Note: the PDK is modified. The flow below ran on IHP SG13G2 with a modified .lib file, in which the cells' delays, pin capacitances and power were randomly rescaled. The results are therefore not those of the original IHP SG13G2. The other PDK files (.lef, .gds, wire RC) are unchanged.

<file path="src/rtl/world_pkg.sv">
// Shared robot-world definitions: map geometry, cell and orientation codes,
// scanner state encoding and the neighbour slot selector.
package world_pkg;

  localparam int MAP_ROWS_DEFAULT = 10;
  localparam int MAP_COLS_DEFAULT = 20;

  typedef enum logic [1:0] {
    north = 2'b00,
    south = 2'b01,
    east  = 2'b10,
    west  = 2'b11
  } orientation_t;

  localparam logic [1:0] CELL_FREE    = 2'b00;
  localparam logic [1:0] CELL_WALL    = 2'b01;
  localparam logic [1:0] CELL_GARBAGE = 2'b10;

  typedef enum logic [2:0] {
    IDLE,
    RD_UNDER,
    RD_HEAD,
    RD_LEFT,
    CAPTURE
  } scan_state_t;

  typedef enum logic [1:0] {
    SLOT_UNDER,
    SLOT_HEAD,
    SLOT_LEFT
  } slot_t;

  // Map coordinates are 1-based; 0 and anything past the limit are off the map.
  function automatic logic in_range(input logic [5:0] value, input int limit);
    return (int'(value) >= 1) && (int'(value) <= limit);
  endfunction

endpackage

</file>
<file path="src/rtl/sensor_scanner_if.sv">
// Scan request, map ROM port and sensor result bundle of the sensor scanner.
interface sensor_scanner_if;

  logic       start;
  logic [5:0] robot_row;
  logic [5:0] robot_column;
  logic [1:0] robot_orientation;
  logic [5:0] map_row;
  logic [5:0] map_column;
  logic [1:0] map_cell;
  logic       head;
  logic       left;
  logic       under;
  logic       busy;
  logic       done;

  modport master (
    output start,
    output robot_row,
    output robot_column,
    output robot_orientation,
    output map_cell,
    input  map_row,
    input  map_column,
    input  head,
    input  left,
    input  under,
    input  busy,
    input  done
  );

  modport slave (
    input  start,
    input  robot_row,
    input  robot_column,
    input  robot_orientation,
    input  map_cell,
    output map_row,
    output map_column,
    output head,
    output left,
    output under,
    output busy,
    output done
  );

endinterface

</file>
<file path="src/rtl/neighbor_calc.sv">
// Combinational neighbour address generator: picks the cell for a scan slot
// and substitutes a legal ROM address when that cell lies off the map.
module neighbor_calc
  import world_pkg::*;
#(
  parameter int MAP_ROWS = MAP_ROWS_DEFAULT,
  parameter int MAP_COLS = MAP_COLS_DEFAULT
) (
  input  logic [5:0]   robot_row,
  input  logic [5:0]   robot_column,
  input  orientation_t orientation,
  input  slot_t        slot,
  output logic [5:0]   row,
  output logic [5:0]   column,
  output logic         out_of_map
);

  logic [5:0] cell_row;
  logic [5:0] cell_column;
  logic       robot_in_map;

  always_comb begin
    cell_row    = robot_row;
    cell_column = robot_column;
    if (slot == SLOT_HEAD) begin
      unique case (orientation)
        north: cell_row    = robot_row - 6'd1;
        south: cell_row    = robot_row + 6'd1;
        east:  cell_column = robot_column + 6'd1;
        west:  cell_column = robot_column - 6'd1;
      endcase
    end else if (slot == SLOT_LEFT) begin
      unique case (orientation)
        north: cell_column = robot_column - 6'd1;
        south: cell_column = robot_column + 6'd1;
        east:  cell_row    = robot_row - 6'd1;
        west:  cell_row    = robot_row + 6'd1;
      endcase
    end
  end

  assign robot_in_map = in_range(robot_row, MAP_ROWS) && in_range(robot_column, MAP_COLS);
  assign out_of_map   = !(in_range(cell_row, MAP_ROWS) && in_range(cell_column, MAP_COLS));

  // Off-map slots still present a legal ROM address; the force flag discards the data.
  assign row    = !out_of_map ? cell_row    : (robot_in_map ? robot_row    : 6'd1);
  assign column = !out_of_map ? cell_column : (robot_in_map ? robot_column : 6'd1);

endmodule

</file>
<file path="src/rtl/sensor_scanner.sv">
// Reads robot cell, cell ahead and cell to the left from the synchronous map
// ROM and publishes head/left/under together with a one-cycle done pulse.
module sensor_scanner
  import world_pkg::*;
#(
  parameter int MAP_ROWS = MAP_ROWS_DEFAULT,
  parameter int MAP_COLS = MAP_COLS_DEFAULT
) (
  input logic             clock,
  input logic             reset,
  sensor_scanner_if.slave bus
);

  scan_state_t  state_reg;
  scan_state_t  state_next;

  logic [5:0]   latch_row_reg;
  logic [5:0]   latch_column_reg;
  orientation_t latch_orientation_reg;

  logic [5:0]   addr_row_reg;
  logic [5:0]   addr_column_reg;
  logic         force_under_reg;
  logic         force_head_reg;
  logic         force_left_reg;

  logic         under_shadow_reg;
  logic         head_shadow_reg;
  logic         head_reg;
  logic         left_reg;
  logic         under_reg;
  logic         done_reg;

  logic         accept;
  logic         issue;
  logic         capture_under;
  logic         capture_head;
  logic         capture_final;

  logic [5:0]   calc_row_in;
  logic [5:0]   calc_column_in;
  orientation_t calc_orientation;
  slot_t        calc_slot;
  logic [5:0]   calc_row;
  logic [5:0]   calc_column;
  logic         calc_out_of_map;

  logic         cell_is_wall;
  logic         cell_is_garbage;

  always_ff @(posedge clock or posedge reset) begin
    if (reset) begin
      state_reg <= IDLE;
    end else begin
      state_reg <= state_next;
    end
  end

  always_comb begin
    state_next    = state_reg;
    accept        = 1'b0;
    issue         = 1'b0;
    capture_under = 1'b0;
    capture_head  = 1'b0;
    capture_final = 1'b0;
    case (state_reg)
      IDLE: begin
        if (bus.start) begin
          state_next = RD_UNDER;
          accept     = 1'b1;
          issue      = 1'b1;
        end
      end
      RD_UNDER: begin
        state_next = RD_HEAD;
        issue      = 1'b1;
      end
      RD_HEAD: begin
        state_next    = RD_LEFT;
        issue         = 1'b1;
        capture_under = 1'b1;
      end
      RD_LEFT: begin
        state_next   = CAPTURE;
        capture_head = 1'b1;
      end
      CAPTURE: begin
        state_next    = IDLE;
        capture_final = 1'b1;
      end
      default: state_next = IDLE;
    endcase
  end

  // The robot-cell address is issued on the accepting edge, before the latch holds the inputs.
  always_comb begin
    calc_row_in      = latch_row_reg;
    calc_column_in   = latch_column_reg;
    calc_orientation = latch_orientation_reg;
    calc_slot        = SLOT_UNDER;
    case (state_reg)
      IDLE: begin
        calc_row_in      = bus.robot_row;
        calc_column_in   = bus.robot_column;
        calc_orientation = orientation_t'(bus.robot_orientation);
      end
      RD_UNDER: calc_slot = SLOT_HEAD;
      RD_HEAD:  calc_slot = SLOT_LEFT;
      default:  calc_slot = SLOT_UNDER;
    endcase
  end

  neighbor_calc #(
    .MAP_ROWS (MAP_ROWS),
    .MAP_COLS (MAP_COLS)
  ) u_neighbor_calc (
    .robot_row    (calc_row_in),
    .robot_column (calc_column_in),
    .orientation  (calc_orientation),
    .slot         (calc_slot),
    .row          (calc_row),
    .column       (calc_column),
    .out_of_map   (calc_out_of_map)
  );

  assign cell_is_wall    = (bus.map_cell == CELL_WALL);
  assign cell_is_garbage = (bus.map_cell == CELL_GARBAGE);

  always_ff @(posedge clock or posedge reset) begin
    if (reset) begin
      latch_row_reg         <= 6'd0;
      latch_column_reg      <= 6'd0;
      latch_orientation_reg <= north;
      addr_row_reg          <= 6'd1;
      addr_column_reg       <= 6'd1;
      force_under_reg       <= 1'b0;
      force_head_reg        <= 1'b0;
      force_left_reg        <= 1'b0;
      under_shadow_reg      <= 1'b0;
      head_shadow_reg       <= 1'b0;
      head_reg              <= 1'b0;
      left_reg              <= 1'b0;
      under_reg             <= 1'b0;
      done_reg              <= 1'b0;
    end else begin
      done_reg <= capture_final;
      if (accept) begin
        latch_row_reg         <= bus.robot_row;
        latch_column_reg      <= bus.robot_column;
        latch_orientation_reg <= orientation_t'(bus.robot_orientation);
      end
      if (issue) begin
        addr_row_reg    <= calc_row;
        addr_column_reg <= calc_column;
        case (calc_slot)
          SLOT_UNDER: force_under_reg <= calc_out_of_map;
          SLOT_HEAD:  force_head_reg  <= calc_out_of_map;
          default:    force_left_reg  <= calc_out_of_map;
        endcase
      end
      // ROM data trails its address by one edge, so each capture uses the previous slot's flag.
      if (capture_under) begin
        under_shadow_reg <= cell_is_garbage && !force_under_reg;
      end
      if (capture_head) begin
        head_shadow_reg <= cell_is_wall || force_head_reg;
      end
      if (capture_final) begin
        head_reg  <= head_shadow_reg;
        left_reg  <= cell_is_wall || force_left_reg;
        under_reg <= under_shadow_reg;
      end
    end
  end

  assign bus.map_row    = addr_row_reg;
  assign bus.map_column = addr_column_reg;
  assign bus.head       = head_reg;
  assign bus.left       = left_reg;
  assign bus.under      = under_reg;
  assign bus.busy       = (state_reg != IDLE);
  assign bus.done       = done_reg;

endmodule

</file>
<file path="src/flat_wrapper.sv">
// flat-port wrapper written by rule: the top's interface ports become plain ports
module sensor_scanner_flat import world_pkg::*;
#(
  parameter int MAP_ROWS = MAP_ROWS_DEFAULT,
  parameter int MAP_COLS = MAP_COLS_DEFAULT
)
  (clock, reset, bus_start, bus_robot_row, bus_robot_column, bus_robot_orientation, bus_map_cell, bus_map_row, bus_map_column, bus_head, bus_left, bus_under, bus_busy, bus_done);
  sensor_scanner_if bus_i ();
  input logic clock;
  input logic reset;
  input wire logic [$bits(bus_i.start)-1:0] bus_start;
  input wire logic [$bits(bus_i.robot_row)-1:0] bus_robot_row;
  input wire logic [$bits(bus_i.robot_column)-1:0] bus_robot_column;
  input wire logic [$bits(bus_i.robot_orientation)-1:0] bus_robot_orientation;
  input wire logic [$bits(bus_i.map_cell)-1:0] bus_map_cell;
  output wire logic [$bits(bus_i.map_row)-1:0] bus_map_row;
  output wire logic [$bits(bus_i.map_column)-1:0] bus_map_column;
  output wire logic [$bits(bus_i.head)-1:0] bus_head;
  output wire logic [$bits(bus_i.left)-1:0] bus_left;
  output wire logic [$bits(bus_i.under)-1:0] bus_under;
  output wire logic [$bits(bus_i.busy)-1:0] bus_busy;
  output wire logic [$bits(bus_i.done)-1:0] bus_done;
  assign bus_i.start = bus_start;
  assign bus_i.robot_row = bus_robot_row;
  assign bus_i.robot_column = bus_robot_column;
  assign bus_i.robot_orientation = bus_robot_orientation;
  assign bus_i.map_cell = bus_map_cell;
  assign bus_map_row = bus_i.map_row;
  assign bus_map_column = bus_i.map_column;
  assign bus_head = bus_i.head;
  assign bus_left = bus_i.left;
  assign bus_under = bus_i.under;
  assign bus_busy = bus_i.busy;
  assign bus_done = bus_i.done;
  sensor_scanner #(.MAP_ROWS(MAP_ROWS), .MAP_COLS(MAP_COLS)) u_core (.clock(clock), .reset(reset), .bus(bus_i));
endmodule
</file>
<file path="config.mk">
export PLATFORM = ihp-sg13g2
export DESIGN_NAME = sensor_scanner_flat
export DESIGN_NICKNAME = d
export VERILOG_FILES = /design/src/rtl/world_pkg.sv /design/src/rtl/sensor_scanner_if.sv /design/src/rtl/neighbor_calc.sv /design/src/rtl/sensor_scanner.sv /design/src/flat_wrapper.sv
export SDC_FILE = /design/constraint.sdc
export NUM_CORES = 1
export LEC_CHECK = 0
export ABC_AREA = 1
export BUFFER_PORTS_ARGS = -buffer_cell sg13g2_buf_2
export CORE_MARGIN = 30
export CORE_UTILIZATION = 54
export CTS_CLUSTER_SIZE = 5
export DETAILED_ROUTE_END_ITERATION = 8
export GPL_TIMING_DRIVEN = 0
export LIB_FILES = /design/modified/sg13g2_stdcell_typ_1p20V_25C.lib
export PLACE_DENSITY = 0.78
export SYNTH_ARGS = -nofsm -noshare
export SYNTH_HDL_FRONTEND = slang
export SYNTH_HIERARCHICAL = 1
export SYNTH_SLANG_ARGS = --single-unit
</file>
<file path="constraint.sdc">
create_clock -name clock -period 1.6 [get_ports clock]
set_clock_uncertainty 0.1 [all_clocks]
set_input_delay 0.08 -clock clock [delete_from_list [all_inputs] [get_ports clock]]
set_output_delay 0.08 -clock clock [all_outputs]
set_load 0.02 [all_outputs]
</file>
<file path="ihp-sg13g2_excerpts/config.mk">
# Excerpt of ihp-sg13g2/config.mk
# The design's config.mk overrides what is set with ?=.
export DONT_USE_CELLS += \
sg13g2_lgcp_1 \
sg13g2_sighold \
sg13g2_slgcp_1 \
sg13g2_dfrbp_2
export IO_PLACER_V ?= Metal2
export IO_PLACER_H ?= Metal3
export MIN_ROUTING_LAYER    ?= Metal2
export MAX_ROUTING_LAYER    ?= Metal5
</file>
<file path="ihp-sg13g2_excerpts/tech.lef">
# Excerpt of ihp-sg13g2/lef/sg13g2_tech.lef
LAYER Metal1
  TYPE ROUTING ;
  DIRECTION HORIZONTAL ;
  PITCH 0.42 ;
  WIDTH 0.16 ;
END Metal1
LAYER Metal2
  TYPE ROUTING ;
  DIRECTION VERTICAL ;
  PITCH 0.48 ;
  WIDTH 0.20 ;
END Metal2
LAYER Metal3
  TYPE ROUTING ;
  DIRECTION HORIZONTAL ;
  PITCH 0.42 ;
  WIDTH 0.20 ;
END Metal3
LAYER Metal4
  TYPE ROUTING ;
  DIRECTION VERTICAL ;
  PITCH 0.48 ;
  WIDTH 0.20 ;
END Metal4
LAYER Metal5
  TYPE ROUTING ;
  DIRECTION HORIZONTAL ;
  PITCH 0.42 ;
  WIDTH 0.20 ;
END Metal5
# Excerpt of ihp-sg13g2/lef/sg13g2_stdcell.lef
SITE CoreSite
  CLASS CORE ;
  SIZE 0.48 BY 3.78 ;
END CoreSite
</file>
<file path="ihp-sg13g2_excerpts/setRC.tcl">
# Excerpt of ihp-sg13g2/setRC.tcl
# kohm/um and pF/um, for estimates until the routed wires are extracted.
set_layer_rc -layer Metal2 -resistance 2.53519E-03 -capacitance 1.69121E-04
set_layer_rc -layer Metal3 -resistance 1.54329E-03 -capacitance 1.82832E-04
set_layer_rc -layer Metal4 -resistance 6.31424E-04 -capacitance 1.66454E-04
set_layer_rc -layer Metal5 -resistance 6.84051E-04 -capacitance 8.57431E-05
set_wire_rc -signal -resistance 2.07259E-03 -capacitance 1.73072E-04
set_wire_rc -clock -resistance 2.48603E-03 -capacitance 1.44812E-04
</file>
<file path="ihp-sg13g2_excerpts/modified/cells.lib">
/* modified .lib (not the original values) */
/* Excerpt of the modified library that the flow read. Cells: for some kinds of gate, the type with
   the most instances after synthesis of the first run. It also covers part of the worst setup path
   after synthesis of the first run. Some of that path's arcs have their delay table, with only the
   index points near the path's slews and loads. Where several tables fit an arc's edges, the
   slowest sets its delay; tables that set no delay on this path are left out. Further tables are
   examples, with their first few index points only. Everything else is left out. */
/* /design/modified/sg13g2_stdcell_typ_1p20V_25C.lib (modified) */
library (sg13g2_stdcell_typ_1p20V_25C) {
  delay_model : table_lookup;
  capacitive_load_unit (1,pf);
  leakage_power_unit : "1pW";
  time_unit : "1ns";
  voltage_unit : "1V";
  input_threshold_pct_fall : 50;
  input_threshold_pct_rise : 50;
  nom_voltage : 1.2;
  output_threshold_pct_fall : 50;
  output_threshold_pct_rise : 50;
  slew_lower_threshold_pct_fall : 20;
  slew_lower_threshold_pct_rise : 20;
  slew_upper_threshold_pct_fall : 80;
  slew_upper_threshold_pct_rise : 80;
  power_lut_template (POWER_7x7ds1) {
    variable_1 : input_transition_time;
    variable_2 : total_output_net_capacitance;
  }
  lu_table_template (TIMING_DELAY_7x7ds1) {
    variable_1 : input_net_transition;
    variable_2 : total_output_net_capacitance;
  }
  power_lut_template (passive_POWER_7x1ds1) {
    variable_1 : input_transition_time;
  }
  cell (sg13g2_a21oi_1) {
    area : 9.072;
    cell_leakage_power : 69.831;
    pin (Y) {
      direction : "output";
      function : "!((A1*A2)+B1)";
      max_capacitance : 0.3;
      timing () {
        related_pin : "A1";
        timing_sense : negative_unate;
        timing_type : combinational;
        cell_fall (TIMING_DELAY_7x7ds1) {
          index_1 ("0.0186, 0.0966");
          index_2 ("0.001, 0.0234");
          values ( \
            "0.0359334, 0.122192", \
            "0.0624557, 0.160421" \
          );
        }
      }
    }
    pin (A1) {
      direction : "input";
      capacitance : 0.00295364;
    }
    pin (A2) {
      direction : "input";
      capacitance : 0.0029885;
    }
    pin (B1) {
      direction : "input";
      capacitance : 0.00282072;
    }
  }
  cell (sg13g2_and3_1) {
    area : 12.7008;
    cell_leakage_power : 90.9304;
    pin (X) {
      direction : "output";
      function : "(A*B*C)";
      max_capacitance : 0.3;
      timing () {
        related_pin : "A";
        timing_sense : positive_unate;
        timing_type : combinational;
        cell_rise (TIMING_DELAY_7x7ds1) {
          index_1 ("0.0186, 0.0966, 0.174");
          index_2 ("0.001, 0.0234");
          values ( \
            "0.0629303, 0.115856", \
            "0.08519, 0.138473", \
            "0.101394, 0.155751" \
          );
        }
      }
    }
    pin (A) {
      direction : "input";
      capacitance : 0.00240893;
    }
    pin (B) {
      direction : "input";
      capacitance : 0.00238869;
    }
    pin (C) {
      direction : "input";
      capacitance : 0.00239636;
    }
  }
  cell (sg13g2_buf_2) {
    area : 9.072;
    pin (X) {
      direction : "output";
      function : "A";
      max_capacitance : 0.6;
      timing () {
        related_pin : "A";
        timing_sense : positive_unate;
        timing_type : combinational;
        cell_fall (TIMING_DELAY_7x7ds1) {
          index_1 ("0.0966, 0.174");
          index_2 ("0.0468, 0.078, 0.1296");
          values ( \
            "0.128119, 0.156298, 0.202253", \
            "0.148726, 0.177026, 0.222974" \
          );
        }
      }
    }
    pin (A) {
      direction : "input";
      capacitance : 0.00311692;
    }
  }
  cell (sg13g2_buf_8) {
    area : 23.5872;
    cell_leakage_power : 623.421;
    pin (X) {
      direction : "output";
      function : "A";
      max_capacitance : 2.4;
    }
    pin (A) {
      direction : "input";
      capacitance : 0.0101933;
    }
  }
  cell (sg13g2_dfrbpq_1) {
    area : 48.9888;
    cell_leakage_power : 209.312;
    pin (Q) {
      direction : "output";
      function : "IQ";
      max_capacitance : 0.3;
      timing () {
        related_pin : "CLK";
        timing_sense : non_unate;
        timing_type : rising_edge;
        cell_fall (TIMING_DELAY_7x7ds1) {
          index_1 ("0.0186, 0.0966, 0.174");
          index_2 ("0.001, 0.0234, 0.039");
          values ( \
            "0.120342, 0.163112, 0.19011", \
            "0.149677, 0.192545, 0.21965", \
            "0.169398, 0.212243, 0.239319" \
          );
        }
      }
    }
    pin (CLK) {
      direction : "input";
      capacitance : 0.00393295;
      internal_power () {
        rise_power (passive_POWER_7x1ds1) {
          index_1 ("0.0186, 0.0966");
          values ( \
            "0.00872697, 0.0084218" \
          );
        }
      }
    }
    pin (D) {
      direction : "input";
      capacitance : 0.00201586;
    }
    pin (RESET_B) {
      direction : "input";
      capacitance : 0.00722306;
    }
    ff (IQ,IQN) {
      clear : "RESET_B'";
      clocked_on : "CLK";
      next_state : "D";
    }
  }
  cell (sg13g2_inv_1) {
    area : 5.4432;
    cell_leakage_power : 42.2121;
    pin (Y) {
      direction : "output";
      function : "!(A)";
      max_capacitance : 0.3;
      timing () {
        related_pin : "A";
        timing_sense : negative_unate;
        timing_type : combinational;
        cell_rise (TIMING_DELAY_7x7ds1) {
          index_1 ("0.0186, 0.0966");
          index_2 ("0.001, 0.0234, 0.039");
          values ( \
            "0.0178913, 0.0738603, 0.111479", \
            "0.0346551, 0.11082, 0.149938" \
          );
        }
      }
    }
    pin (A) {
      direction : "input";
      capacitance : 0.00335492;
    }
  }
  cell (sg13g2_mux2_1) {
    area : 18.144;
    cell_leakage_power : 137.95;
    pin (X) {
      direction : "output";
      function : "(!S*A0)+(S*A1)";
      max_capacitance : 0.3;
      timing () {
        related_pin : "S";
        timing_sense : negative_unate;
        timing_type : combinational;
        when : "(A0 * !A1)";
        cell_rise (TIMING_DELAY_7x7ds1) {
          index_1 ("0.0186, 0.0966");
          index_2 ("0.0234, 0.039, 0.0648");
          values ( \
            "0.10349, 0.127953, 0.168091", \
            "0.122197, 0.146667, 0.186858" \
          );
        }
      }
      internal_power () {
        related_pin : "S";
        rise_power (POWER_7x7ds1) {
          index_1 ("0.0186, 0.0966");
          index_2 ("0.001, 0.0234");
          values ( \
            "0.00680758, 0.00709303", \
            "0.00673907, 0.00701005" \
          );
        }
      }
    }
    pin (A0) {
      direction : "input";
      capacitance : 0.00294738;
    }
    pin (A1) {
      direction : "input";
      capacitance : 0.00305769;
    }
    pin (S) {
      direction : "input";
      capacitance : 0.00535333;
    }
  }
  cell (sg13g2_nand2_1) {
    area : 7.2576;
    cell_leakage_power : 36.5605;
    pin (Y) {
      direction : "output";
      function : "!(A*B)";
      max_capacitance : 0.3;
    }
    pin (A) {
      direction : "input";
      capacitance : 0.00343426;
    }
    pin (B) {
      direction : "input";
      capacitance : 0.00354396;
    }
  }
  cell (sg13g2_nand2_2) {
    area : 10.8864;
    pin (Y) {
      direction : "output";
      function : "!(A*B)";
      max_capacitance : 0.6;
      timing () {
        related_pin : "A";
        timing_sense : negative_unate;
        timing_type : combinational;
        cell_fall (TIMING_DELAY_7x7ds1) {
          index_1 ("0.0186, 0.0966");
          index_2 ("0.001, 0.0468");
          values ( \
            "0.0272038, 0.125917", \
            "0.0476909, 0.166487" \
          );
        }
      }
    }
    pin (A) {
      direction : "input";
      capacitance : 0.00665403;
    }
    pin (B) {
      direction : "input";
      capacitance : 0.00679862;
    }
  }
  cell (sg13g2_nor2_1) {
    area : 7.2576;
    cell_leakage_power : 73.8019;
    pin (Y) {
      direction : "output";
      function : "!(A+B)";
      max_capacitance : 0.3;
      timing () {
        related_pin : "B";
        timing_sense : negative_unate;
        timing_type : combinational;
        cell_fall (TIMING_DELAY_7x7ds1) {
          index_1 ("0.0186, 0.0966");
          index_2 ("0.001, 0.0234");
          values ( \
            "0.0122857, 0.0412947", \
            "0.02419, 0.0670774" \
          );
        }
      }
      internal_power () {
        related_pin : "B";
        rise_power (POWER_7x7ds1) {
          index_1 ("0.0186, 0.0966, 0.174");
          index_2 ("0.001, 0.0234, 0.039");
          values ( \
            "0.00199674, 0.00237021, 0.00237245", \
            "0.00192217, 0.00214379, 0.00217554", \
            "0.00205991, 0.00212402, 0.00214104" \
          );
        }
      }
    }
    pin (A) {
      direction : "input";
      capacitance : 0.00428736;
    }
    pin (B) {
      direction : "input";
      capacitance : 0.00411587;
    }
  }
  cell (sg13g2_o21ai_1) {
    area : 9.072;
    cell_leakage_power : 115.242;
    pin (Y) {
      direction : "output";
      function : "!((A1+A2)*B1)";
      max_capacitance : 0.3;
      timing () {
        related_pin : "A1";
        timing_sense : negative_unate;
        timing_type : combinational;
        cell_rise (TIMING_DELAY_7x7ds1) {
          index_1 ("0.0186, 0.0966, 0.174");
          index_2 ("0.001, 0.0234");
          values ( \
            "0.0655047, 0.219154", \
            "0.0934413, 0.250911", \
            "0.111606, 0.27809" \
          );
        }
      }
    }
    pin (A1) {
      direction : "input";
      capacitance : 0.00461902;
    }
    pin (A2) {
      direction : "input";
      capacitance : 0.00457662;
    }
    pin (B1) {
      direction : "input";
      capacitance : 0.00439719;
    }
  }
  cell (sg13g2_tielo) {
    area : 7.2576;
    cell_leakage_power : 39.3366;
    pin (L_LO) {
      direction : "output";
      function : "0";
    }
  }
  cell (sg13g2_xnor2_1) {
    area : 14.5152;
    cell_leakage_power : 171.395;
    pin (Y) {
      direction : "output";
      function : "!(A^B)";
      max_capacitance : 0.3;
      timing () {
        related_pin : "B";
        timing_sense : non_unate;
        timing_type : combinational;
        cell_fall (TIMING_DELAY_7x7ds1) {
          index_1 ("0.0186, 0.0966");
          index_2 ("0.001, 0.0234, 0.039");
          values ( \
            "0.0250316, 0.0822282, 0.120647", \
            "0.0405184, 0.10414, 0.143071" \
          );
        }
      }
    }
    pin (A) {
      direction : "input";
      capacitance : 0.00562179;
    }
    pin (B) {
      direction : "input";
      capacitance : 0.00508831;
    }
  }
}
</file>
# results with the modified .lib
# == Word level (Yosys, flattened, before mapping) ==
# Index checks and enable logic that the tools add are counted.
# totals
ff_bits,38
output_inout_bits,17
input_bits,19
elab_cells,84
# classes
mux,24
add_sub_neg,4
eq_ne,12
n_reduce_logical,20
bitwise,1
order_cmp,8
# ops
cell,count
6-bit two-way mux,10
6-bit one-hot mux with 2 select lines,4
"6-bit by 1-bit greater-or-equal comparator with 1-bit output, second input constant",4
"6-bit by 1-bit adder with 6-bit output, second input constant",2
"6-bit by 4-bit less-or-equal comparator with 1-bit output, second input constant",2
"6-bit by 5-bit less-or-equal comparator with 1-bit output, second input constant",2
3-bit one-hot mux with 4 select lines,1
"6-bit by 1-bit subtractor with 6-bit output, second input constant",2
"2-bit == test, second input constant",4
1-bit logical AND,7
"2-bit by 1-bit == test with 1-bit output, second input constant",3
"3-bit by 2-bit == test with 1-bit output, second input constant",2
2-bit AND reduction,3
1-bit two-way mux,5
2-bit zero test,2
2-bit one-hot mux with 2 select lines,1
2-bit OR reduction,2
"3-bit by 1-bit == test with 1-bit output, second input constant",1
"3-bit == test, second input constant",1
3-bit zero test,1
3-bit two-way mux,1
3-bit nonzero test,1
1-bit zero test,2
1-bit logical OR,2
other kinds (4),4

# == Depth between registers and ports, before layout ==
# Gate-level depths: netlist of the first run.
# depth
ltp_word,10
mapped_depth,24

# == Hierarchy ==
# Netlist of the first run, hierarchy kept.
# by_module_without_submodules
module,seq_area_each_um2,cells_each,n_inst,area_per_inst_um2
sensor_scanner,1861.6,158,1,3162.5
neighbor_calc,0.0,237,1,2195.4

# == Worst setup path after synthesis of the first run ==
# OpenSTA, ideal clock, no wires.
# synth_timing
path_type,flip-flop to flip-flop
from,register u_core.state_reg[2]
to,register u_core.force_head_reg
stages_incl_launch_ff,19
required_time_ns,1.397
arrival_ns,1.380
path_slack_ns,0.017
path_cell_list,dfrbpq_1 > nor2_2 > nand2_2 > buf_2 > mux2_1 > inv_1 > nor3_1 > xnor2_1 > nor2_1 > nor2_1 > nand2_1 > nor2b_1 > inv_1 > nand2_2 > inv_1 > nor3_2 > inv_1 > inv_1 > a21oi_1
# synth_between
elab_chain_cells,10
word_cells_on_any_way,36
cone_classes,add/sub: 4; order compare: 4; eq/ne: 7; mux: 13; reduce/logical: 8
# synth_lines
item,line,source
from (decl),sensor_scanner.sv:14,scan_state_t state_reg;
from (signal assigned),sensor_scanner.sv:55,state_reg <= state_next;
3-bit zero test *,sensor_scanner.sv:101,case (state_reg)
6-bit two-way mux *,sensor_scanner.sv:101,
via u_core.calc_column_in[3],sensor_scanner.sv:41,logic [5:0] calc_column_in;
6-bit by 1-bit adder with 6-bit output or 6-bit by 1-bit subtractor with 6-bit output (tied branches),n/a,
6-bit one-hot mux with 2 select lines,neighbor_calc.sv:33,unique case (orientation)
6-bit two-way mux,neighbor_calc.sv:32,end else if (slot == SLOT_LEFT) begin
6-bit two-way mux *,neighbor_calc.sv:25,if (slot == SLOT_HEAD) begin
6-bit by 1-bit greater-or-equal comparator with 1-bit output or 6-bit by 5-bit less-or-equal comparator with 1-bit output (tied branches),world_pkg.sv:35,return (int'(value) >= 1) && (int'(value) <= limit);
1-bit logical AND *,world_pkg.sv:35,
1-bit logical AND *,neighbor_calc.sv:43,"assign out_of_map = !(in_range(cell_row, MAP_ROWS) && in_range(cell_column, MAP_COLS));"
1-bit zero test *,neighbor_calc.sv:43,
via u_core.calc_out_of_map,sensor_scanner.sv:46,logic calc_out_of_map;
to (signal assigned),sensor_scanner.sv:157,SLOT_HEAD: force_head_reg <= calc_out_of_map;
to (decl),sensor_scanner.sv:24,logic force_head_reg;
# Mark *: on every way through the listed nets, which the timed path passes. The rest lies on a longest branch.
# A chain may end at the register's enable or synchronous reset.

# == Final worst setup path of the first run ==
# layout_timing
from,register u_core.state_reg[2]
to,register u_core.addr_column_reg[1] (netlist: u_core/bus.map_column[1])
# layout_between
elab_chain_cells,10
word_cells_on_any_way,43
cone_classes,add/sub: 4; order compare: 8; eq/ne: 7; mux: 15; reduce/logical: 9
# layout_lines
item,line,source
3-bit zero test *,sensor_scanner.sv:101,
6-bit two-way mux *,sensor_scanner.sv:101,
via u_core.calc_row_in[1],sensor_scanner.sv:40,logic [5:0] calc_row_in;
6-bit by 1-bit adder with 6-bit output or 6-bit by 1-bit subtractor with 6-bit output (tied branches),n/a,
6-bit one-hot mux with 2 select lines,neighbor_calc.sv:33,
6-bit two-way mux,neighbor_calc.sv:32,
6-bit two-way mux,neighbor_calc.sv:25,
6-bit by 1-bit greater-or-equal comparator with 1-bit output or 6-bit by 4-bit less-or-equal comparator with 1-bit output (tied branches),world_pkg.sv:35,
1-bit logical AND,world_pkg.sv:35,
1-bit logical AND,neighbor_calc.sv:43,
6-bit two-way mux *,neighbor_calc.sv:47,assign column = !out_of_map ? cell_column : (robot_in_map ? robot_column : 6'd1);
via u_core.calc_column[1],sensor_scanner.sv:45,logic [5:0] calc_column;
to (signal assigned),sensor_scanner.sv:154,addr_column_reg <= calc_column;
to (decl),sensor_scanner.sv:22,logic [5:0] addr_column_reg;
# Marked as above.

# == The excerpt's cells in the synthesized netlist of the first run ==
# synth_cell_usage
cell,count,total_area_um2
nor2_1,118,856.4
dfrbpq_1,38,1861.6
inv_1,38,206.8
mux2_1,30,544.3
a21oi_1,17,154.2
xnor2_1,14,203.2
nand2_1,9,65.3
nand2_2,7,76.2
buf_8,6,141.5
o21ai_1,6,54.4
buf_2,2,18.1
and3_1,1,12.7
tielo,1,7.3
types not in the excerpt (16),108,1155.7
all cells,395,5357.9

# == Slew, load and delay along the worst setup path after synthesis of the first run ==
# OpenSTA, ideal clock, no wires.
# synth_path_start
path_type,flip-flop to flip-flop
launch_clock_arrival_ns,0.0000
# synth_arcs
cell,pins,edges,input_slew_ns,fanout,load_pF,cell_delay_ns,t_out_ns
dfrbpq_1,CLK -> Q,rise -> fall,0.0000,5,0.0232,0.1557,0.1557
nor2_2,A -> Y,fall -> rise,0.0610,3,0.0132,0.0507,0.2064
nand2_2,A -> Y,rise -> fall,0.0419,7,0.0373,0.1163,0.3227
buf_2,A -> X,fall -> fall,0.1187,10,0.0677,0.1529,0.4756
mux2_1,S -> X,fall -> rise,0.0909,6,0.0339,0.1373,0.6130
inv_1,A -> Y,rise -> fall,0.0831,5,0.0201,0.0862,0.6992
nor3_1,B -> Y,fall -> rise,0.0671,1,0.0051,0.0694,0.7686
xnor2_1,B -> Y,rise -> fall,0.0614,2,0.0080,0.0526,0.8211
nor2_1,B -> Y,fall -> rise,0.0419,1,0.0042,0.0346,0.8558
nor2_1,B -> Y,rise -> fall,0.0322,1,0.0034,0.0177,0.8735
nand2_1,A -> Y,fall -> rise,0.0191,1,0.0032,0.0287,0.9022
nor2b_1,B_N -> Y,rise -> rise,0.0292,3,0.0109,0.0753,0.9775
inv_1,A -> Y,rise -> fall,0.0601,1,0.0065,0.0406,1.0181
nand2_2,B -> Y,fall -> rise,0.0296,2,0.0105,0.0414,1.0595
inv_1,A -> Y,rise -> fall,0.0358,1,0.0082,0.0373,1.0968
nor3_2,A -> Y,fall -> rise,0.0299,10,0.0414,0.1424,1.2392
inv_1,A -> Y,rise -> fall,0.1619,1,0.0033,0.0511,1.2904
inv_1,A -> Y,fall -> rise,0.0361,3,0.0088,0.0427,1.3330
a21oi_1,A1 -> Y,rise -> fall,0.0404,1,0.0020,0.0475,1.3805
# synth_capture
arrival_ns,1.3805
required_time_ns,1.3974
path_slack_ns,0.0169

# results with the modified .lib
==> impl_metrics.tcl, run 1 <==
set metrics [dict create \
    antenna_cells 0 \
    placed_cell_area_um2 5830 \
    antenna_left 0 \
    initial_core_util_pct 54.9 \
    die_h_um 160 \
    grt_max_degree 9 \
    nNetsFinal 527 \
    track_usage_pct 6.17 \
    clkSlewWorstSetupHoldPaths_ns 0.04 \
    core_um2 9770 \
    totalWireLength_um 12300 \
    violations "negative setup slack" \
    synth_top_area_share_pct 34.7 \
    rows 26 \
    fmax_mhz 593 \
    grt_pass1_wl_um 18100 \
    drive_gt1_share_pct 32.9 \
    syn_to_final_growth_pct 29.3 \
    fin_ws_ns -0.0851 \
    worst_r2r_path_depth 25 \
    portBuffers 35 \
    timing_hold_violations_final 0 \
    r2r_end "u_core/bus.map_column[1]" \
    endpoint "u_core/bus.map_column[1]" \
    cts_htree_levels 3 \
    metal2Wirelength_um 6440 \
    gp_congestion 0.500 \
    stdcell_area_um2 6930 \
    worst_pin_slew_ns 0.252 \
    cts_root_buf "buf_4" \
    synthTopCellsByCount "118 x nor2_1, 42 x nor3_1, 38 x dfrbpq_1, 38 x inv_1, 30 x mux2_1" \
    grt_pass1_vias 2777 \
    status "complete, but fails checks" \
    end_kind "flop" \
    clk_path_buf_depth 2 \
    yosysMostFrequentCell "nor2_1" \
    worstPathMaxFanout 8 \
    setup_viol 12 \
    highest_layer "Metal5" \
    dieArea_um2 25500 \
    cap_viol_max_count 0 \
    yosysSeqAreaShare_pct 34.7 \
    critical_path_class "reg2reg" \
    detail_route.iter0.violations 218 \
    ioPinCount 36 \
    drv_fanout 0 \
    critPathLaunchType "flop" \
    metal4WireLength_um 843 \
    utilization_pct 70.9 \
    ys_ff_latch 38 \
    synth_cell_types 29 \
    drc 0 \
    netlist_top_cells_area "dfrbpq_1 35%, nor2_1 16%, mux2_1 10%" \
    numCtsBuffers 9 \
    cts.sinks 38 \
    worst-r2r-setup-slack_ns -0.09 \
    viasPerCell 5.83 \
    wl_metal3_um 4950 \
    tritoncts "done" \
    nWellTaps 0 \
    overflow 0 \
    dp_hpwl_um 8310 \
    arrival_ns 1.69 \
    hold_path_depth 4 \
    cp-startpoint "u_core/state_reg[2]" \
    die_w_um 160 \
    slew_violations 0 \
    period_share_pct 105 \
    synth.largest_area_cell "dfrbpq_1" \
    min_period_ns 1.69 \
    synth_area_per_cell_um2 13.6 \
    critPathRequiredTime_ns 1.60 \
    clk_latency_ns 0.19 \
    min_path_type "in2reg" \
    syn-cell-area_um2 5360 \
    r2r_start "u_core/state_reg[2]" \
    vias 2964 \
    n_fill_cell 464 \
    antenna_found_initial 0 \
    rsz0062_at_grt "yes" \
    relSlewSlack_pct 89.9 \
    preCtsSetupSlack_ns -0.555 \
    first_pass_iters 4 \
    synth-warning-count 5 \
    drt-wirelength-per-cell_um 24.1 \
    syn_inst 395 \
    ys.flop_type "dfrbpq_1" \
]
worst max-delay path, cell delays in order, from the launching register on:
cell	delay [ns]
dfrbpq_2	0.15
nor2_2	0.05
nand2_2	0.11
buf_8	0.09
buf_16	0.06
mux2_1	0.08
buf_8	0.06
nand2_2	0.07
buf_8	0.07
nor2_2	0.04
nor2_2	0.02
nor2_2	0.03
xnor2_1	0.08
nor2_1	0.05
nor2_1	0.03
nor3_2	0.07
nor2_2	0.04
nor2_2	0.05
inv_2	0.03
nor3_2	0.07
buf_8	0.09
nor2_1	0.02
nor2_1	0.04
inv_1	0.03
nor2b_1	0.04
nor2_1	0.03
kinds of logic (layout without fill, tap and decap cells):
group | Yosys count | in the layout | synth area share (%)
flip-flops | 38 | 38 | 34.7
buffers and inverters | 63 | 174 | 10.8
AO/OA/AOI/OAI | 25 | 25 | 4.37
other | 1 | 3 | 0.135
multiplexers | 30 | 30 | 10.2
AND/OR/NAND/NOR | 222 | 222 | 35.4
XOR/XNOR | 16 | 16 | 4.33
routing by layer:
layer	global-route usage, %	vias up
Metal2	16.2	1326
Metal5	0	-
Metal1	-	1507
Metal4	0.227	2
Metal3	9.12	129
area by class of cell:
class / count / area, µm² / area share (%)
Buffer: 14 / 240 / 3.46
Timing Repair Buffer: 102 / 1180 / 17.0
Tie cell: 3 / 21.8 / 0.314
Inverter: 47 / 327 / 4.71
Sequential cell: 38 / 1870 / 27.0
Multi-Input combinational cell: 293 / 3140 / 45.3
Clock buffer: 11 / 160 / 2.30
timing repair:
action / 4_1_cts / 5_1_grt
hold buffers: 16 / 0
pin swaps: 19 / 27
resized for setup: 55 / 45
hold endpoints to repair: 17 / 0
endpoints found under the setup margin: 12 / 12
setup buffers: 14 / 18
cells in the final DEF (no fill, tap or decap):
master         synthesis  final
dlygate4sd3_1          0     16
buf_2                  2     45
nor2b_2                1      7
buf_1                  6     39
o21ai_1                6      6
dfrbpq_1              38     35
buf_8                  6     12
xor2_1                 2      2
inv_8                  1      1
dfrbpq_2               0      3
buf_16                 2      4
a21oi_2                0      3
mux2_2                 0      6
nor2_2                 6     26
nor4_2                 1      2
tielo                  1      3
a22oi_1                1      1
and3_1                 1      1
inv_4                  1      7
a21oi_1               17     14
nand3b_1               1      1
nor3_1                42     29
nor2b_1               26     20
nor2_1               118     98
a221oi_1               1      1
inv_2                  7     11
nand2_1                9      9
nand2_2                7      7
mux2_1                30     24
inv_1                 38     28
nor3_2                 9     22
buf_4                  0     11
xnor2_1               14     14
per-stage QoR:
step / hold WS (ns) / setup TNS (ns) / std cells
2_1_floorplan: 0.0608 / 0 / 397
5_1_grt: 0.0185 / -1.93 / 508
4_1_cts: 0.00692 / -0.683 / 492
6_report: 0.0162 / -0.837 / 508
3_5_place_dp: 0.115 / -6.09 / 451
3_3_place_gp: 0.114 / -2.84 / 432
worst min path at each step:
stage | startpoint | end | slack (ns)
6_report | bus_map_cell[1] | u_core/bus.left | 0.02
5_1_grt | bus_map_cell[1] | u_core/bus.left | 0.02
4_1_cts | bus_map_cell[1] | u_core/bus.left | 0.007
3_3_place_gp | bus_robot_column[3] | u_core/latch_column_reg[3] | 0.11
2_1_floorplan | bus_robot_column[5] | u_core/latch_column_reg[5] | 0.06
3_5_place_dp | u_core/latch_column_reg[2] | u_core/latch_column_reg[2] | 0.12
Power of run 1 is left out: the tool's default activity adds up to more than one toggle a clock period on the data nets, which glitch-free logic cannot reach.
==> inputs of run 2 (changes only) <==
TNS_END_PERCENT = 1   (was not set)
# results with the modified .lib
==> run 2 against run 1 <==
Compared with the run above: the flow still finishes with violations (negative setup slack); die area stayed put; via count grew 1.4%; register-to-register slack about the same.
==> impl_metrics.tcl, run 2 (same netlist as run 1, synthesis figures left out) <==
set metrics [dict create \
    vias 3005 \
    critPathLaunchType "flop" \
    arrival_ns 1.69 \
    drt-wirelength-per-cell_um 24.4 \
    cts_root_buf "buf_4" \
    cts_htree_levels 3 \
    syn_to_final_growth_pct 28.5 \
    first_pass_iters 4 \
    ioPinCount 36 \
    metal2Wirelength_um 6530 \
    worst-r2r-setup-slack_ns -0.09 \
    drv_fanout 0 \
    core_um2 9770 \
    worst_pin_slew_ns 0.251 \
    metal4WireLength_um 891 \
    min_period_ns 1.69 \
    tritoncts "done" \
    use_metal2_pct 16.1 \
    final_cells 506 \
    drive_gt1_share_pct 33.0 \
    timing_hold_violations_final 0 \
    min_path_type "in2reg" \
    status "complete, but fails checks" \
    rows 26 \
    dieArea_um2 25500 \
    overflow 0 \
    nNetsFinal 525 \
    portBuffers 35 \
    totalWireLength_um 12400 \
    min_to "u_core/bus.left" \
    r2r_end "u_core/bus.map_row[3]" \
    end_kind "flop" \
    detail_route.iter0.violations 225 \
    period_share_pct 106 \
    cts.sinks 38 \
    n_fill_cell 468 \
    hold_start "bus_map_cell[1]" \
    r2r_start "u_core/state_reg[2]" \
    final_common_cell "nor2_1" \
    die_w_um 160 \
    clk_path_buf_depth 2 \
    relSlewSlack_pct 90.0 \
    clkSlewWorstSetupHoldPaths_ns 0.04 \
    slew_violations 0 \
    nWellTaps 0 \
    grt_max_degree 9 \
    clk_latency_ns 0.19 \
    worst_r2r_path_depth 22 \
    cap_viol_max_count 0 \
    grt_use_metal4_pct 0.192 \
    antenna_cells 0 \
    numCtsBuffers 9 \
    place_inst 451 \
    hold_path_depth 4 \
    antenna_left 0 \
    fin_ws_ns -0.0896 \
    track_usage_pct 6.14 \
    critical_path_class "reg2reg" \
    grt_use_metal3_pct 9.09 \
    rsz0062_at_grt "yes" \
    viasPerCell 5.94 \
    setup_viol 12 \
    gp_congestion 0.500 \
    violations "negative setup slack" \
    fmax_mhz 592 \
    busiest_layer "Metal2" \
    grt_pass1_wl_um 18000 \
    final_cell_mix "101 x nor2_1, 43 x buf_2, 39 x buf_1" \
    fin_tns_setup_ns -0.846 \
    dp_hpwl_um 8310 \
    grt_pass1_vias 2756 \
    antenna_found_initial 0 \
    wl_metal3_um 4910 \
    worstPathMaxFanout 8 \
    initial_core_util_pct 54.9 \
    critPathRequiredTime_ns 1.60 \
    drc 0 \
    utilization_pct 70.5 \
    die_h_um 160 \
]
==> run 2: metal layers <==
layer	share of wire (%)	vias to the layer above
Metal2	53	1342
Metal4	7.2	4
Metal3	40	151
Metal1	-	1508
Metal5	0.17	-
==> run 2: cell type report <==
cell class	count	area, µm²	share of cell area (%)
Clock buffer	11	160	2.32
Multi-Input combinational cell	293	3140	45.5
Tie cell	3	21.8	0.316
Sequential cell	38	1870	27.1
Timing Repair Buffer	100	1130	16.4
Buffer	14	240	3.48
Inverter	47	334	4.85
==> run 2: worst max-delay path by stage <==
stage / startpoint / endpoint / cells past startpoint / slack, ns
2_1_floorplan: u_core/state_reg[2] / u_core/force_head_reg / 18 / 0.02
6_report: u_core/state_reg[2] / u_core/bus.map_row[3] / 22 / -0.09
3_5_place_dp: u_core/state_reg[2] / u_core/bus.map_column[4] / 22 / -0.56
3_3_place_gp: u_core/state_reg[2] / u_core/bus.map_column[4] / 20 / -0.26
4_1_cts: u_core/state_reg[0] / u_core/bus.map_column[4] / 25 / -0.08
5_1_grt: u_core/state_reg[2] / u_core/bus.map_column[1] / 24 / -0.19
==> run 2: worst max-delay path, cell delays in order, from the launching register on <==
cell	delay [ns]
dfrbpq_2	0.15
nor2_2	0.05
nand2_2	0.11
buf_8	0.09
buf_8	0.07
mux2_1	0.10
inv_1	0.10
nor3_2	0.11
buf_1	0.08
nor2_1	0.03
nor3_1	0.05
nor2_1	0.03
a21oi_2	0.08
nor2b_2	0.03
nor2b_2	0.08
buf_16	0.08
nor3_2	0.03
buf_8	0.07
nor2_1	0.04
nor2_1	0.02
inv_1	0.03
nor2b_1	0.06
nor2_1	0.02
==> run 2: what timing repair did <==
item | in CTS | in global routing
setup buffers | 13 | 17
pin swaps | 19 | 29
endpoints found under the hold margin | 17 | 0
setup endpoints to repair | 12 | 12
resized for setup | 53 | 47
hold buffers | 16 | 0
==> run 2: through the flow <==
step	cell area [µm²]	worst slack (ns)	hold WS, ns
6_report	6890	-0.0896	0.0172
5_1_grt	6890	-0.189	0.0185
4_1_cts	6580	-0.0755	0.00692
3_5_place_dp	5830	-0.555	0.115
3_3_place_gp	5690	-0.260	0.114
2_1_floorplan	5370	0.0169	0.0608
Power of run 2 is left out for the same reason.
==> inputs of run 3 (changes only) <==
CTS_BUF_LIST = sg13g2_buf_8 sg13g2_buf_16   (was not set)
clock period = 1.4 ns   (was 1.6 ns; I/O delays follow)
# results with the modified .lib
==> run 3 against run 2 <==
Compared with the run above: global-route usage is 0.29 points higher; count of clock-buffer cells in the layout is 2 lower; the run still ends with negative setup slack unresolved; flip-flop and latch count unchanged; final area fell by 1.1%; non-clock buffer count decreased by 8; cell count down 1.6%.
==> impl_metrics.tcl, run 3 (same netlist as run 1, synthesis figures left out) <==
set metrics [dict create \
    status "complete, but fails checks" \
    violations "negative setup slack" \
    place_inst 451 \
    viasPerCell 6.03 \
    nWellTaps 0 \
    r2r_end "u_core/bus.map_row[3]" \
    vias 3005 \
    drv_fanout 0 \
    overflow 0 \
    rsz0062_at_grt "yes" \
    final_cell_mix "109 x nor2_1, 46 x buf_2, 35 x nor3_1, 35 x dfrbpq_1" \
    slowest_stage "dfrbpq_2" \
    worstPathMaxFanout 8 \
    end_kind "flop" \
    critPathRequiredTime_ns 1.36 \
    die_w_um 160 \
    totalWireLength_um 12300 \
    endpoint "u_core/bus.map_row[3]" \
    rows 26 \
    track_usage_pct 6.43 \
    core_um2 9770 \
    relSlewSlack_pct 89.0 \
    antenna_cells 0 \
    timing_hold_violations_final 0 \
    fin_tns_setup_ns -2.75 \
    portBuffers 35 \
    die_h_um 160 \
    cts_htree_levels 3 \
    final_common_cell "nor2_1" \
    worst_r2r_path_depth 24 \
    cp_common_cell "nor2_1" \
    min_path_type "in2reg" \
    clkSlewWorstSetupHoldPaths_ns 0.02 \
    critical_path_class "reg2reg" \
    worst_pin_slew_ns 0.275 \
    clk_path_buf_depth 2 \
    slowest_delay_ns 0.15 \
    initial_core_util_pct 54.9 \
    placed_cell_area_um2 5850 \
    stdcell_area_um2 6810 \
    first_pass_iters 5 \
    dieArea_um2 25500 \
    slew_violations 0 \
    r2r_start "u_core/state_reg[0]" \
    drc 0 \
    n_fill_cell 475 \
    critPathLaunchType "flop" \
    detail_route.iter0.violations 215 \
    fmax_mhz 603 \
    ioPinCount 36 \
    nNetsFinal 517 \
    gp_congestion 0.497 \
    antenna_found_initial 0 \
    grt_pass1_vias 2864 \
    syn_to_final_growth_pct 27.1 \
    drt-wirelength-per-cell_um 24.8 \
    numCtsBuffers 9 \
    min_period_ns 1.66 \
    drive_gt1_share_pct 30.5 \
    period_share_pct 119 \
    tritoncts "done" \
    final_cells 498 \
    cts_root_buf "buf_8" \
    cts.sinks 38 \
    fin_ws_ns -0.259 \
    worst-r2r-setup-slack_ns -0.26 \
    setup_viol 12 \
    grt_max_degree 9 \
    arrival_ns 1.61 \
    cp-startpoint "u_core/state_reg[0]" \
    grt_pass1_wl_um 19000 \
    cap_viol_max_count 0 \
    clk_latency_ns 0.14 \
    crit_chain "nor2_2 > nand2_2 > buf_8 > buf_16 > mux2_1 > buf_8 > nand2_2 > buf_1 > nor2_1 > nor2_1 > nor2_1 > xnor2_1 > nor2_1 > nor2_1 > nor3_2 > nor2_1 > nor2_2 > nand2_2 > buf_8 > nor3_1 > nor2_2 > inv_1 > nor2b_1 > nor2_1" \
    antenna_left 0 \
    dp_hpwl_um 8600 \
]
## run 3: area by class of cell
type                    count  area [µm²]  area share, %
plain buffers              14         240           3.52
clock buffers               9         212           3.12
clock inverters             2        10.9          0.160
inverters                  47         341           5.01
multi-input cells         293        3060           45.0
flip-flops and latches     38        1870           27.4
tie cells                   3        21.8          0.320
repair buffers             92        1050           15.4
## run 3: worst max-delay path: cells and delay by family (launching register included)
kind / cells / cell delay [ns]
XOR/XNOR: 1 / 0.08
buffers and inverters: 6 / 0.39
flip-flops: 1 / 0.15
multiplexers: 1 / 0.09
AND/OR/NAND/NOR: 16 / 0.77
## run 3: how the worst min path moves through the flow
stage                              startpoint                         end  slack, ns  depth (start not counted)
after floorplan           bus_robot_column[5]  u_core/latch_column_reg[5]       0.05                          1
after global placement    bus_robot_column[3]  u_core/latch_column_reg[3]       0.10                          2
after detailed placement  bus_robot_column[4]  u_core/latch_column_reg[4]       0.11                          2
after CTS                     bus_map_cell[0]     u_core/under_shadow_reg      0.009                          4
after global routing          bus_map_cell[0]     u_core/under_shadow_reg       0.02                          4
final                         bus_map_cell[0]     u_core/under_shadow_reg       0.02                          4
## run 3: per-stage QoR
stage / hold WS (ns) / worst slack [ns] / util [%]
after floorplan: 0.0508 / -0.119 / -
after global placement: 0.104 / -0.345 / 58.5
after detailed placement: 0.107 / -0.702 / 59.9
after CTS: 0.00852 / -0.223 / 68.7
after global routing: 0.0185 / -0.346 / 69.7
final: 0.0203 / -0.259 / 69.7
## run 3: per-layer routing
metal,track usage (%),up-vias,wire [µm]
Metal3,9.51,167,5010
Metal4,0.244,2,1050
Metal1,-,1499,-
Metal2,16.8,1337,6260
Metal5,0,-,7
## run 3: what timing repair did
action                                 4_1_cts  5_1_grt
cloned                                       0        0
pin swaps                                   22        7
hold buffers                                15        0
setup endpoints to repair                   12       26
resized for setup                           62       22
setup buffers                               22        1
endpoints found under the hold margin       15        0
Power of run 3 is left out for the same reason.
